--- src/rtl/dfd_tnif_arb_if.sv ---
// Shared TNIF types and the beat handshake bundle between the trace producers,
// the arbiter and the TNIF output.
package dfd_tn_pkg;
   localparam int TNIF_DATA_OUT_WIDTH_IN_BYTES = 16;
   typedef enum logic {NTR_GNT = 1'b0, DST_GNT = 1'b1} tnifState_e;
endpackage

interface dfd_tnif_arb_if #(
   parameter int DATA_W = dfd_tn_pkg::TNIF_DATA_OUT_WIDTH_IN_BYTES*8
);
   logic                    ntr_valid;
   logic [DATA_W-1:0]       ntr_data;
   logic                    ntr_last;
   logic                    ntr_ready;
   logic                    dst_valid;
   logic [DATA_W-1:0]       dst_data;
   logic                    dst_last;
   logic                    dst_ready;
   logic                    tnif_valid;
   logic [DATA_W-1:0]       tnif_data;
   logic                    tnif_last;
   dfd_tn_pkg::tnifState_e  tnif_src;
   logic                    tnif_ready;

   // Arbiter side: consumes producer beats, drives the TNIF output.
   modport slave (
      input  ntr_valid, ntr_data, ntr_last,
      output ntr_ready,
      input  dst_valid, dst_data, dst_last,
      output dst_ready,
      output tnif_valid, tnif_data, tnif_last, tnif_src,
      input  tnif_ready
   );

   // Environment side: producers plus the downstream TNIF consumer.
   modport master (
      output ntr_valid, ntr_data, ntr_last,
      input  ntr_ready,
      output dst_valid, dst_data, dst_last,
      input  dst_ready,
      input  tnif_valid, tnif_data, tnif_last, tnif_src,
      output tnif_ready
   );
endinterface

--- src/rtl/dfd_tnif_arb.sv ---
// Two-source message arbiter for the TNIF: whole-message grants, alternation on
// contention, single registered output stage and saturating per-source beat counters.
module dfd_tnif_arb
   import dfd_tn_pkg::*;
#(
   parameter int DATA_W = TNIF_DATA_OUT_WIDTH_IN_BYTES*8,
   parameter int CNT_W  = 32
) (
   input  logic              clk,
   input  logic              reset_n,
   input  logic              cfg_ntr_en,
   input  logic              cfg_dst_en,
   dfd_tnif_arb_if.slave     tn,
   output tnifState_e        gnt_state,
   output logic              gnt_locked,
   input  logic              cnt_clr,
   output logic [CNT_W-1:0]  ntr_beat_cnt,
   output logic [CNT_W-1:0]  dst_beat_cnt
);

   tnifState_e         gnt_state_q, gnt_state_d;
   logic               gnt_locked_q, gnt_locked_d;
   logic               tnif_valid_q, tnif_valid_d;
   logic [DATA_W-1:0]  tnif_data_q, tnif_data_d;
   logic               tnif_last_q, tnif_last_d;
   tnifState_e         tnif_src_q, tnif_src_d;
   logic [CNT_W-1:0]   ntr_cnt_q, ntr_cnt_d;
   logic [CNT_W-1:0]   dst_cnt_q, dst_cnt_d;

   logic               take;
   logic               ntr_cand, dst_cand;
   logic               grant_vld;
   tnifState_e         grant;
   logic               ntr_acc, dst_acc, acc_any, acc_last;
   logic [DATA_W-1:0]  acc_data;
   tnifState_e         acc_src;

   function automatic logic [CNT_W-1:0] sat_inc(input logic [CNT_W-1:0] c);
      return (&c) ? c : c + 1'b1;
   endfunction

   // A locked message keeps its owner regardless of enables or the other source.
   always_comb begin
      take      = !tnif_valid_q || tn.tnif_ready;
      ntr_cand  = tn.ntr_valid && cfg_ntr_en;
      dst_cand  = tn.dst_valid && cfg_dst_en;
      grant_vld = 1'b0;
      grant     = NTR_GNT;
      if (gnt_locked_q) begin
         grant_vld = 1'b1;
         grant     = gnt_state_q;
      end else if (ntr_cand && dst_cand) begin
         grant_vld = 1'b1;
         grant     = (gnt_state_q == NTR_GNT) ? DST_GNT : NTR_GNT;
      end else if (ntr_cand) begin
         grant_vld = 1'b1;
         grant     = NTR_GNT;
      end else if (dst_cand) begin
         grant_vld = 1'b1;
         grant     = DST_GNT;
      end
   end

   assign tn.ntr_ready = reset_n && grant_vld && (grant == NTR_GNT) && take;
   assign tn.dst_ready = reset_n && grant_vld && (grant == DST_GNT) && take;

   assign ntr_acc  = tn.ntr_valid && tn.ntr_ready;
   assign dst_acc  = tn.dst_valid && tn.dst_ready;
   assign acc_any  = ntr_acc || dst_acc;
   assign acc_src  = dst_acc ? DST_GNT : NTR_GNT;
   assign acc_data = dst_acc ? tn.dst_data : tn.ntr_data;
   assign acc_last = dst_acc ? tn.dst_last : tn.ntr_last;

   always_comb begin
      gnt_state_d  = gnt_state_q;
      gnt_locked_d = gnt_locked_q;
      tnif_valid_d = tnif_valid_q;
      tnif_data_d  = tnif_data_q;
      tnif_last_d  = tnif_last_q;
      tnif_src_d   = tnif_src_q;
      if (acc_any) begin
         gnt_state_d  = acc_src;
         gnt_locked_d = !acc_last;
         tnif_valid_d = 1'b1;
         tnif_data_d  = acc_data;
         tnif_last_d  = acc_last;
         tnif_src_d   = acc_src;
      end else if (tn.tnif_ready) begin
         tnif_valid_d = 1'b0;
      end

      // Clear dominates a same-cycle increment.
      ntr_cnt_d = ntr_cnt_q;
      dst_cnt_d = dst_cnt_q;
      if (cnt_clr) begin
         ntr_cnt_d = '0;
         dst_cnt_d = '0;
      end else begin
         if (ntr_acc) ntr_cnt_d = sat_inc(ntr_cnt_q);
         if (dst_acc) dst_cnt_d = sat_inc(dst_cnt_q);
      end
   end

   always_ff @(posedge clk or negedge reset_n) begin
      if (!reset_n) begin
         gnt_state_q  <= DST_GNT;
         gnt_locked_q <= 1'b0;
         tnif_valid_q <= 1'b0;
         tnif_data_q  <= '0;
         tnif_last_q  <= 1'b0;
         tnif_src_q   <= NTR_GNT;
         ntr_cnt_q    <= '0;
         dst_cnt_q    <= '0;
      end else begin
         gnt_state_q  <= gnt_state_d;
         gnt_locked_q <= gnt_locked_d;
         tnif_valid_q <= tnif_valid_d;
         tnif_data_q  <= tnif_data_d;
         tnif_last_q  <= tnif_last_d;
         tnif_src_q   <= tnif_src_d;
         ntr_cnt_q    <= ntr_cnt_d;
         dst_cnt_q    <= dst_cnt_d;
      end
   end

   assign tn.tnif_valid  = tnif_valid_q;
   assign tn.tnif_data   = tnif_data_q;
   assign tn.tnif_last   = tnif_last_q;
   assign tn.tnif_src    = tnif_src_q;
   assign gnt_state      = gnt_state_q;
   assign gnt_locked     = gnt_locked_q;
   assign ntr_beat_cnt   = ntr_cnt_q;
   assign dst_beat_cnt   = dst_cnt_q;

endmodule

--- src/flat_wrapper.sv ---
// flat-port wrapper written by rule: the top's interface ports become plain ports
module dfd_tnif_arb_flat import dfd_tn_pkg::*;
#(
   parameter int DATA_W = TNIF_DATA_OUT_WIDTH_IN_BYTES*8,
   parameter int CNT_W  = 32
)
  (clk, reset_n, cfg_ntr_en, cfg_dst_en, gnt_state, gnt_locked, cnt_clr, ntr_beat_cnt, dst_beat_cnt, tn_ntr_valid, tn_ntr_data, tn_ntr_last, tn_ntr_ready, tn_dst_valid, tn_dst_data, tn_dst_last, tn_dst_ready, tn_tnif_valid, tn_tnif_data, tn_tnif_last, tn_tnif_src, tn_tnif_ready);
  dfd_tnif_arb_if #(.DATA_W(DATA_W)) tn_i ();
  input  logic clk;
  input  logic reset_n;
  input  logic cfg_ntr_en;
  input  logic cfg_dst_en;
  output tnifState_e gnt_state;
  output logic gnt_locked;
  input  logic cnt_clr;
  output logic [CNT_W-1:0] ntr_beat_cnt;
  output logic [CNT_W-1:0] dst_beat_cnt;
  input wire logic [$bits(tn_i.ntr_valid)-1:0] tn_ntr_valid;
  input wire logic [$bits(tn_i.ntr_data)-1:0] tn_ntr_data;
  input wire logic [$bits(tn_i.ntr_last)-1:0] tn_ntr_last;
  output wire logic [$bits(tn_i.ntr_ready)-1:0] tn_ntr_ready;
  input wire logic [$bits(tn_i.dst_valid)-1:0] tn_dst_valid;
  input wire logic [$bits(tn_i.dst_data)-1:0] tn_dst_data;
  input wire logic [$bits(tn_i.dst_last)-1:0] tn_dst_last;
  output wire logic [$bits(tn_i.dst_ready)-1:0] tn_dst_ready;
  output wire logic [$bits(tn_i.tnif_valid)-1:0] tn_tnif_valid;
  output wire logic [$bits(tn_i.tnif_data)-1:0] tn_tnif_data;
  output wire logic [$bits(tn_i.tnif_last)-1:0] tn_tnif_last;
  output wire logic [$bits(tn_i.tnif_src)-1:0] tn_tnif_src;
  input wire logic [$bits(tn_i.tnif_ready)-1:0] tn_tnif_ready;
  assign tn_i.ntr_valid = tn_ntr_valid;
  assign tn_i.ntr_data = tn_ntr_data;
  assign tn_i.ntr_last = tn_ntr_last;
  assign tn_ntr_ready = tn_i.ntr_ready;
  assign tn_i.dst_valid = tn_dst_valid;
  assign tn_i.dst_data = tn_dst_data;
  assign tn_i.dst_last = tn_dst_last;
  assign tn_dst_ready = tn_i.dst_ready;
  assign tn_tnif_valid = tn_i.tnif_valid;
  assign tn_tnif_data = tn_i.tnif_data;
  assign tn_tnif_last = tn_i.tnif_last;
  assign tn_tnif_src = tn_i.tnif_src;
  assign tn_i.tnif_ready = tn_tnif_ready;
  dfd_tnif_arb #(.DATA_W(DATA_W), .CNT_W(CNT_W)) u_core (.clk(clk), .reset_n(reset_n), .cfg_ntr_en(cfg_ntr_en), .cfg_dst_en(cfg_dst_en), .tn(tn_i), .gnt_state(gnt_state), .gnt_locked(gnt_locked), .cnt_clr(cnt_clr), .ntr_beat_cnt(ntr_beat_cnt), .dst_beat_cnt(dst_beat_cnt));
endmodule
--- config.mk ---
export PLATFORM = ihp-sg13g2
export DESIGN_NAME = dfd_tnif_arb_flat
export DESIGN_NICKNAME = d
export VERILOG_FILES = /design/src/rtl/dfd_tnif_arb_if.sv /design/src/rtl/dfd_tnif_arb.sv /design/src/flat_wrapper.sv
export SDC_FILE = /design/constraint.sdc
export NUM_CORES = 1
export LEC_CHECK = 0
export BUFFER_PORTS_ARGS = -buffer_cell sg13g2_buf_4
export CORE_ASPECT_RATIO = 0.8
export CORE_MARGIN = 35
export CORE_UTILIZATION = 53
export CTS_CLUSTER_DIAMETER = 120
export DETAILED_ROUTE_END_ITERATION = 16
export HOLD_SLACK_MARGIN = 0.15
export PLACE_DENSITY_LB_ADDON = 0.05
export SETUP_SLACK_MARGIN = 0.02
export SYNTH_ARGS = -nofsm -noshare
export SYNTH_HDL_FRONTEND = slang
export SYNTH_SLANG_ARGS = --single-unit
--- constraint.sdc ---
create_clock -name clk -period 2.7 [get_ports clk]
set_input_delay 0.135 -clock clk [delete_from_list [all_inputs] [get_ports clk]]
set_output_delay 0.135 -clock clk [all_outputs]
set_load 0.05 [all_outputs]
# Word-level counts from Yosys, hierarchy flattened
# Cells that the tools add are included.
[word_totals] register_bits=197 word_cells=53
[op_classes] add_sub_neg=2 eq_ne=2 mux=19 n_bitwise=1 reduce_logical=21
[ops] cell="$mux 32" count=6
[ops] cell="$mux 128" count=1
[ops] cell="$add 32x1->32 const B" count=2
[ops] cell="$reduce_and 32->1" count=2
[ops] cell="$mux 1" count=12
[ops] cell="$logic_and 1x1->1" count=10
[ops] cell="$reduce_bool 2->1" count=3
[ops] cell="$ne 2x2->1 const B" count=2
[ops] cell="$reduce_and 2->1" count=2
[ops] cell="$logic_not 1->1" count=2
[ops] cell="$logic_or 1x1->1" count=2
[ops] cell="$not 1->1" count=1

# Logic depth before layout (Yosys ltp)
# Gate-level depths: netlist (run 1).
[logic_depth] ltp_word=11 ltp_mapped=10 mapped_depth_nobuf=5

# Worst setup path before layout (run 1)
# No wires, ideal clock.
[synth_timing] path_kind="register to register" start="register u_core.ntr_cnt_q[0], in the netlist u_core.ntr_beat_cnt[0]" end="register u_core.ntr_cnt_q[10], in the netlist u_core.ntr_beat_cnt[10]" arrival_time_ns=1.491 slack_ns=1.087 stages_incl_launch_ff=10 synth_period_minus_slack_ns=1.613 cell_sequence="dfrbpq_1 -> and4_1 -> buf_2 -> and4_1 -> buf_4 -> nand3_1 -> buf_4 -> buf_8 -> nor4_1 -> mux2_1"
[synth_via] elab_chain_cells=4 word_cells_on_any_way=7 cone_classes="1 x add/sub; 1 x eq/ne; 3 x mux; 2 x reduce/logical"
[synth_rtl] item="from (decl)" line_no="dfd_tnif_arb.sv:27" text="logic [CNT_W-1:0] ntr_cnt_q, ntr_cnt_d;"
[synth_rtl] item="from (signal assigned)" line_no="dfd_tnif_arb.sv:121" text="ntr_cnt_q <= ntr_cnt_d;"
[synth_rtl] item="$add 32x1->32" line_no="dfd_tnif_arb.sv:39" text="return (&c) ? c : c + 1'b1;"
[synth_rtl] item="$mux 32" line_no="dfd_tnif_arb.sv:39"
[synth_rtl] item="$mux 32" line_no="dfd_tnif_arb.sv:99" text="if (ntr_acc) ntr_cnt_d = sat_inc(ntr_cnt_q);"
[synth_rtl] item="$mux 32" line_no="dfd_tnif_arb.sv:95" text="if (cnt_clr) begin"
# Parallel ways exist; a longest one is shown, timed or not. The select of a mux whose other input is x is not followed.
# A chain may end at the register's enable or synchronous reset.

# Worst setup path in the final report (run 1)
[layout_timing] start="input tn_tnif_ready" end="register u_core.tnif_data_q[51], in the netlist u_core.tn.tnif_data[51]"
[layout_via] elab_chain_cells=4 word_cells_on_any_way=7 cone_classes="1 x mux; 6 x reduce/logical"
[layout_rtl] item="from (decl)" line_no="flat_wrapper.sv:30" text="input wire logic [$bits(tn_i.tnif_ready)-1:0] tn_tnif_ready;"
[layout_rtl] item="$logic_or 1x1->1 *" line_no="dfd_tnif_arb.sv:44" text="take = !tnif_valid_q || tn.tnif_ready;"
[layout_rtl] item="$logic_and 1x1->1, on equally long branches" line_no="dfd_tnif_arb.sv:65, dfd_tnif_arb.sv:64"
[layout_rtl] item="$logic_and 1x1->1, on equally long branches" line_no="dfd_tnif_arb.sv:68, dfd_tnif_arb.sv:67"
[layout_rtl] item="$mux 128 or $logic_or 1x1->1 (tied branches)" line_no="dfd_tnif_arb.sv:71, dfd_tnif_arb.sv:69"
[layout_rtl] item="to (signal assigned)" line_no="dfd_tnif_arb.sv:118" text="tnif_data_q <= tnif_data_d;"
[layout_rtl] item="to (decl)" line_no="dfd_tnif_arb.sv:24" text="logic [DATA_W-1:0] tnif_data_q, tnif_data_d;"
# Every way passes the cells marked *; elsewhere a longest branch is shown, timed or not.

==> impl.org, run 1 <==
** Setup path
- The worst setup path is of the primary input to flip-flop kind.
- Tracing the worst setup path back leads to its startpoint at tn_tnif_ready.
- Data on the critical path arrives at its endpoint at 2.69 ns.
- Cell with the biggest individual delay on the critical path :: nor2_1
- Number of buffers and inverters on the critical path :: 5
- On the worst path, the slowest cell contributes a delay of 0.48 ns.
- Nature of the critical path endpoint :: flip-flop
- Along the worst path, the maximum fanout reaches 7.
- STA puts the critical path data required time at 2.93 ns.
- The startpoint identified for the worst register-to-register timing path is u_core.gnt_locked.
- Grouping stages by cell kind, the critical path spends the most delay in buffers and inverters.
- The critical path goes through dlygate4sd3_1 > buf_4 > nand2b_1 > nand4_1 > nor2_1 > buf_1 > buf_1 > a22oi_1 > dlygate4sd3_1 > o21ai_1.
- Crit start category :: primary input

** STA
- Final Hold Vio Count :: 0
- Worst-case clock skew :: 0.01234 ns
- Setup Viol. Count Final :: 0
- Setup_tns :: 0 ns
- The worst pin sits at a relative slew slack of 0.8057.
- The number of max-slew violations in the final report came to 0.
- Dividing the final minimum period by the clock period gives 0.9135.
- Fin crit period :: 2.466 ns
- For the pin with the worst max-slew slack, the measured transition is 0.4872 ns.
- The max-fanout violation count is 1.
- Setup repair after global routing missed its margin :: false
- Max Fclk :: 405.4 MHz

** Clocking
- The clock net in this run drives a total of 197 sinks.
- Number of buffers inserted for hold repair after clock tree synthesis :: 264
- CTS tree :: built
- Max Buffers Root-to-Sink :: 3
- Clock transition time at the flip-flop clock pins of the worst setup and hold paths :: 0.03 ns
- Buffers added to address setup during post-CTS repair amount to 0.
- Inserted Clock Buffers :: 49
- Clock latency on the worst-skew pair, taken at its later pin, is 0.39 ns.
- CTS built an H-tree with a depth of 5.
- Cts repair resizes :: 0
- Root buffer cell :: buf_8

** Pwr
- The share of total power dissipated in sequential elements is 0.414.
- Of the total power, combinational logic draws 0.388.
- Of the total power, the share spent switching nets is 0.3507.
- Net switching power of the design :: 0.004894 W
- Design internal power :: 0.009062 W
- Across the VDD grid, the largest voltage drop is 19.43 mV.
- For this design the ratio of total power to cell area is 460.1 nW/um^2.
- Leakage power :: 545.7 nW
- Of the total power, the clock network draws 0.198.

** Worst hold path
- Hold wc startpoint :: tn_ntr_valid
- In this run the worst hold path is classified as primary input to flip-flop.

** Finish
- Fill cell total of the finished layout :: 551
- Total non-filler cell area in the finished layout :: 30340 um^2
- The library cell used most frequently in the layout, excluding fill and tap cells, is buf_4.
- Relative to the synthesized area, the layout overhead comes to 72.08%.
- Share of post-route cells with drive strength above 1 :: 0.2876
- Most used cells in the layout excluding fill and tap cells :: 464 x buf_4, 264 x dlygate4sd3_1, 197 x dfrbpq_1
- Area of the multi-input gates :: 6327 um^2
- Registers take 9651 um^2.
- The repair_antennas step left the layout with diodes totalling 0.
- Net count reported at finish :: 2123

** Synthesis
- The cell area that synthesis handed to floorplanning was 17630 um^2.
- Yosys cell types :: 32
- Number of warnings issued by yosys :: 1
- The share of the Yosys chip area taken by registers is 0.5476.
- Most instantiated flip-flop cell in the synthesis netlist :: dfrbpq_1
- Synthesized netlist net count :: 1301
- Synthesis inferred 197 register bits.
- Post-Synthesis Mean Instance Area :: 17.03 um^2
- Synthesis handed over a netlist of 1035 instances.

** Routing
- Post-route Metal2 wirelength :: 41.39 mm
- Vias per cell :: 7.385
- The count of nets left with antenna violations once routing finished came out at 0.
- Vias after detailed routing :: 13740
- Routed wire length on Metal4 :: 12.39 mm
- In the routed design, unresolved DRC markers number 0.
- 1st-iter DRT viols :: 1542
- Detailed-route wire length :: 88.48 mm
- Detailed routing placed a total of 34.22 mm of wire on Metal3.
- Iteration count of the initial detailed-routing pass :: 5
- Final routed wire length divided by cell count :: 47.57 um

** Floorplanning
- Width of the die :: 273.9 um
- Area of the core region :: 32310 um^2
- For this design the top-level I/O count stands at 465.
- After floorplanning, the core was divided into 42 placement rows.
- Die area :: 63850 um^2
- Chip height :: 233.1 um
- The initial utilization of the core area, before any placement, comes to 0.5456.
- The flow inserted 0 tap cells.

** GRT
- Global-route wire length before repair :: 121.8 mm
- Vias in the first global route :: 12680
- Pin count of the biggest net entering global routing :: 17
- Global router's overall resource usage :: 0.1751
- Overflow left after global routing :: 0
- The number of antenna violations at the first check in global routing came to 0.

** Run status
- The final reports fail on max-fanout violations.
- The run finished, with violations left.

** Placed design
- Placed wire-length estimate :: 52.87 mm
- Placed Instance Area :: 24490 um^2
- During placement, the flow inserted port buffers numbering 464.
- Gp weighted congestion :: 0.6580

** Flow run
- Max-cap violations in this run came to 0.
## layer usage
layer | GRT usage | share of wire
Metal4 | 0.04145 | 0.14
Metal3 | 0.2363 | 0.39
Metal2 | 0.4491 | 0.47
Metal5 | 0.001221 | 0.0055
## kinds of logic after synthesis
| kind of cell | share of synthesized area |
|---|---|
| simple gates | 0.1457 |
| compound gates | 0.1739 |
| buf+inv | 0.09369 |
| mux | 0.03912 |
| flops | 0.5476 |
## worst min-delay path: stages
cell and delay (ns):
buf_4 0.07, and4_1 0.16, nand4_1 0.09, nor2b_1 0.11, nor3_1 0.04
## cell type report
type,instances,share of cell area
clock buffer,49,0.04958
timing repair buffer,855,0.3954
multi-input combinational,601,0.2086
inverter,153,0.02745
sequential,197,0.3181
clock inverter,5,0.0008972
## sequential cells by signal (all words and copies together) (netlist names)
name and cells:
u_core.ntr_beat_cnt 32, u_core.gnt_locked 1, u_core.dst_beat_cnt 32, u_core.gnt_state 1
u_core.tn.tnif_src 1, u_core.tn.tnif_valid 1, u_core.tn.tnif_data 128, u_core.tn.tnif_last 1
## final timing paths
| kind | endpoint | slack (ns) | cells after the start |
|---|---|---|---|
| max in group asynchronous | u_core.tn.tnif_data[41] | 0.92 | 7 |
| worst min-delay path | u_core.ntr_beat_cnt[6] | 0.26 | 5 |
| worst max register to register | u_core.tn.tnif_data[51] | 0.24 | 8 |
| worst min register to register | u_core.tn.tnif_data[112] | 0.30 | 2 |
| worst max-delay path | u_core.tn.tnif_data[51] | 0.23 | 10 |
| min in group asynchronous | u_core.dst_beat_cnt[12] | 0.67 | 3 |
## power by group through the flow
| stage | clock network [W] | logic, W | registers [W] |
|---|---|---|---|
| 2_1_floorplan | 0 | 0.000940 | 0.00710 |
| 3_3_place_gp | 0 | 0.00445 | 0.00564 |
| 3_5_place_dp | 0 | 0.00451 | 0.00565 |
| 4_1_cts | 0.00265 | 0.00505 | 0.00564 |
| 5_1_grt | 0.00285 | 0.00559 | 0.00581 |
| 6_report | 0.00277 | 0.00541 | 0.00578 |
## cells in the mapped netlist (21+ instances only)
master / number / share of area
a21oi_1: 29 / 0.015
a22oi_1: 127 / 0.078
buf_1: 41 / 0.017
buf_2: 28 / 0.014
dfrbpq_1: 197 / 0.55
inv_1: 153 / 0.047
mux2_1: 38 / 0.039
nand2_1: 21 / 0.0086
nand3_1: 23 / 0.012
nand4_1: 22 / 0.014
nor2_1: 57 / 0.023
nor2b_1: 25 / 0.013
nor3_1: 26 / 0.013
o21ai_1: 145 / 0.075
## per-stage QoR
| step | util | setup WS, ns | power [W] | hold slack (ns) | cells |
|---|---|---|---|---|---|
| after detailed placement | 0.7580 | 0.8327 | 0.01016 | 0.2928 | 1542 |
| after global routing | 0.9388 | 0.1231 | 0.01425 | 0.2634 | 1860 |
| after CTS | 0.9388 | 0.4858 | 0.01334 | 0.1806 | 1860 |
| after global placement | 0.7580 | 0.9024 | 0.01009 | 0.2896 | 1542 |
| after floorplan | - | 1.087 | 0.008041 | 0.2320 | 1035 |
| final | 0.9388 | 0.2336 | 0.01396 | 0.2645 | 1860 |
(Power assumes the default switching activity.)
==> run 2, diff against run 1 <==
- CTS_BUF_LIST: not set -> sg13g2_buf_16
==> run 2 against run 1 <==
The flow still finishes with violations (max-fanout violations). Sequential cell count unchanged. Final area increased by 2.1%. Routed wire length is 2.9% higher. Clock skew decreased by 0.0051 ns. Non-clock buffer count shrank 5. Final cell count down 0.27%. Power increased by 8.0%. Clock power up 38%. Maximum frequency increased by 0.77%. Sequential share of layout area decreased by 0.65 points. Combinational power is 0.7% higher. Utilization increased by 2.0 points. Critical endpoint is now u_core.tn.tnif_data[73]. Largest cell class unchanged.
==> impl.org, run 2 (same netlist as run 1, synthesis figures left out) <==
** Clocking
- Inserted Clock Buffers :: 49
- Clock transition time at the flip-flop clock pins of the worst setup and hold paths :: 0.02 ns
- The clock passes through at most 3 buffers.
- The clock tree synthesis step divided the H-tree into 5 levels.
- The clock drives 197 sinks.
- Count of buffers added by post-CTS timing repair for setup :: 0
- Clock latency of the later-clocked register in the worst-skew pair :: 0.29 ns
- Root buffer cell :: buf_16
- CTS tree :: built

** Pwr
- Pwr Density :: 486.6 nW/um^2
- Overall power of the completed layout :: 0.01507 W
- For this design the static power due to leakage is 538.9 nW.
- For this design the total switching power over the nets is 0.005134 W.
- Portion of total power attributed to the clock network :: 0.254
- Reg power frac :: 0.385
- Combinational share of power :: 0.362
- Worst vdd ir :: 5.296 mV
- Switching part of the total power :: 0.3407
- Design internal power :: 0.009937 W

** STA
- After layout, the minimum clock period comes to 2.447 ns.
- Post-route clock period utilization :: 0.9065
- For the final routed database, the setup TNS stands at 0 ns.
- The number of hold-slack violations in the final timing report is 0.
- Max Fclk :: 408.6 MHz
- Setup slack on the critical path of the routed design comes to 0.2525 ns.
- For the pin with the worst max-slew slack, the measured transition is 0.4914 ns.
- Final Max Slew Viols :: 0
- Max-fanout violation count :: 1
- Setup repair after global routing missed its margin :: false
- Setup Viol. Count Final :: 0
- Worst-case clock skew :: 0.007259 ns
- Max-Slew Margin vs Limit :: 0.8040

** Setup path
- The critical path is of the flip-flop to flip-flop type.
- Crit path capture :: u_core.tn.tnif_data[73]
- Worst Path Max Fanout :: 8
- CP Launch Point :: u_core.tn.tnif_valid
- The worst register-to-register path has a depth of 9.
- Endpoint of the worst register-to-register path :: u_core.tn.tnif_data[73]
- The worst setup path is launched from a flip-flop.
- Nature of the critical path endpoint :: flip-flop
- R2R setup slack :: 0.25 ns
- Data arrives at the worst endpoint at 2.58 ns.
- At the worst endpoint, the required time is 2.84 ns.
- The startpoint identified for the worst register-to-register timing path is u_core.tn.tnif_valid.

** Finish
- The number of antenna diodes in the final layout is 0.
- Most used cells in the layout excluding fill and tap cells :: 464 x buf_4, 259 x dlygate4sd3_1, 197 x dfrbpq_1
- In the final layout, flip-flops and latches occupy 9651 um^2.
- Area of the multi-input gates :: 6327 um^2
- Net count reported at finish :: 2118
- In the final layout, the share of cells above drive strength 1 is 0.2884.
- The area growth from synthesis to layout is 75.69%.
- The register with the most flip-flops in the layout has 128 of them.
- Leading cell type in the layout, fill and taps excluded :: buf_4
- Once layout is complete, the utilization of the core stands at 0.9586.
- Fill cell total of the finished layout :: 454

** GRT
- Entering global routing, the biggest net connects 17 pins.
- The first global-routing pass estimated 124.9 mm of wire.
- The number of antenna violations at the first check in global routing was 0.
- Overflow left after global routing :: 0
- In the global route stage, overall resource usage came out at 0.1800.
- The via count of the first global-routing pass is 12830.

** Placed design
- PortBufs :: 464
- Gp weighted congestion :: 0.6580
- Post-Place Worst Slack :: 0.8327 ns
- Detailed placement finished with a half-perimeter wire length of 52.87 mm.

** Routing
- Routed wire length on Metal4 :: 13.15 mm
- For this run, design rule violations remaining after detail routing come to 0.
- Detailed-route wire length :: 91.04 mm
- Metal3 Wirelength :: 35.20 mm
- Post-route Metal2 wirelength :: 42.42 mm
- Iteration count of the initial detailed-routing pass :: 6
- Vias per cell :: 7.515
- 1st-iter DRT viols :: 1664
- Vias after detailed routing :: 13940
- Remaining number of nets flagged by the antenna check after routing :: 0
- After detailed routing, the average wire length per cell comes to 49.08 um.

** Worst hold path
- Count of cells along the worst hold path :: 5
- HP Class :: primary input to flip-flop

** Run status
- The final reports fail on max-fanout violations.
- The flow ran to the end, but the final reports show violations.

** Floorplanning
- Num tapcells :: 0
- For this design the top-level I/O count stands at 465.
- Die area :: 63850 um^2
- Num rows :: 42
- Area of the core region :: 32310 um^2
- From left edge to right edge, the die measures 273.9 um.
- Chip height :: 233.1 um
- For this configuration, the core starts out at a cell density of 0.5456.

** Flow run
- Max-cap violations in this run came to 0.
[run 2: worst max-delay path: stages, from the launching register on]
cell           delay (ns)
dfrbpq_1             0.18
nand2b_1             0.15
and4_1               0.34
and2_1               0.33
buf_1                0.24
buf_1                0.22
buf_1                0.22
a22oi_1              0.12
dlygate4sd3_1        0.43
o21ai_1              0.08
[run 2: final cells by class]
cell class                      instances  share of cell area
Multi-Input combinational cell        601              0.2043
Sequential cell                       197              0.3116
Clock buffer                           49             0.07176
Timing Repair Buffer                  850              0.3846
Inverter                              153             0.02689
Clock inverter                          5           0.0008787
[run 2: through the flow]
step	cells	cell area, um^2	hold slack (ns)
after floorplan	1035	17630	0.2320
after global placement	1542	24490	0.2896
after detailed placement	1542	24490	0.2928
after CTS	1855	30970	0.1558
after global routing	1855	30970	0.1806
final	1855	30970	0.1920
[run 2: power by group through the flow]
stage | sequential (W) | clock [W] | combinational [W]
4_1_cts | 0.00565 | 0.00368 | 0.00506
3_3_place_gp | 0.00564 | 0 | 0.00445
3_5_place_dp | 0.00565 | 0 | 0.00451
2_1_floorplan | 0.00710 | 0 | 0.000940
5_1_grt | 0.00582 | 0.00390 | 0.00562
6_report | 0.00580 | 0.00382 | 0.00545
[run 2: worst min-delay path by stage]
stage,startpoint,end,slack [ns]
final,tn_dst_valid,u_core.dst_beat_cnt[30],0.19
after global routing,tn_dst_valid,u_core.dst_beat_cnt[30],0.18
after CTS,tn_dst_valid,u_core.dst_beat_cnt[30],0.16
after detailed placement,u_core.tn.tnif_data[64],u_core.tn.tnif_data[64],0.29
after global placement,u_core.tn.tnif_last,u_core.tn.tnif_last,0.29
after floorplan,reset_n,u_core.dst_beat_cnt[0],0.23
[run 2: metal layers]
metal	vias up	track usage	part of all wire
Metal5	-	0	0.0028
Metal1	5439	-	-
Metal3	1485	0.2416	0.39
Metal2	6970	0.4635	0.47
Metal4	46	0.04411	0.14
[run 2: repair_timing]
item / in CTS / in global routing
endpoints found under the setup margin: 0 / 0
resized for setup: 0 / 0
hold buffers: 259 / 0
endpoints found under the hold margin: 133 / 0
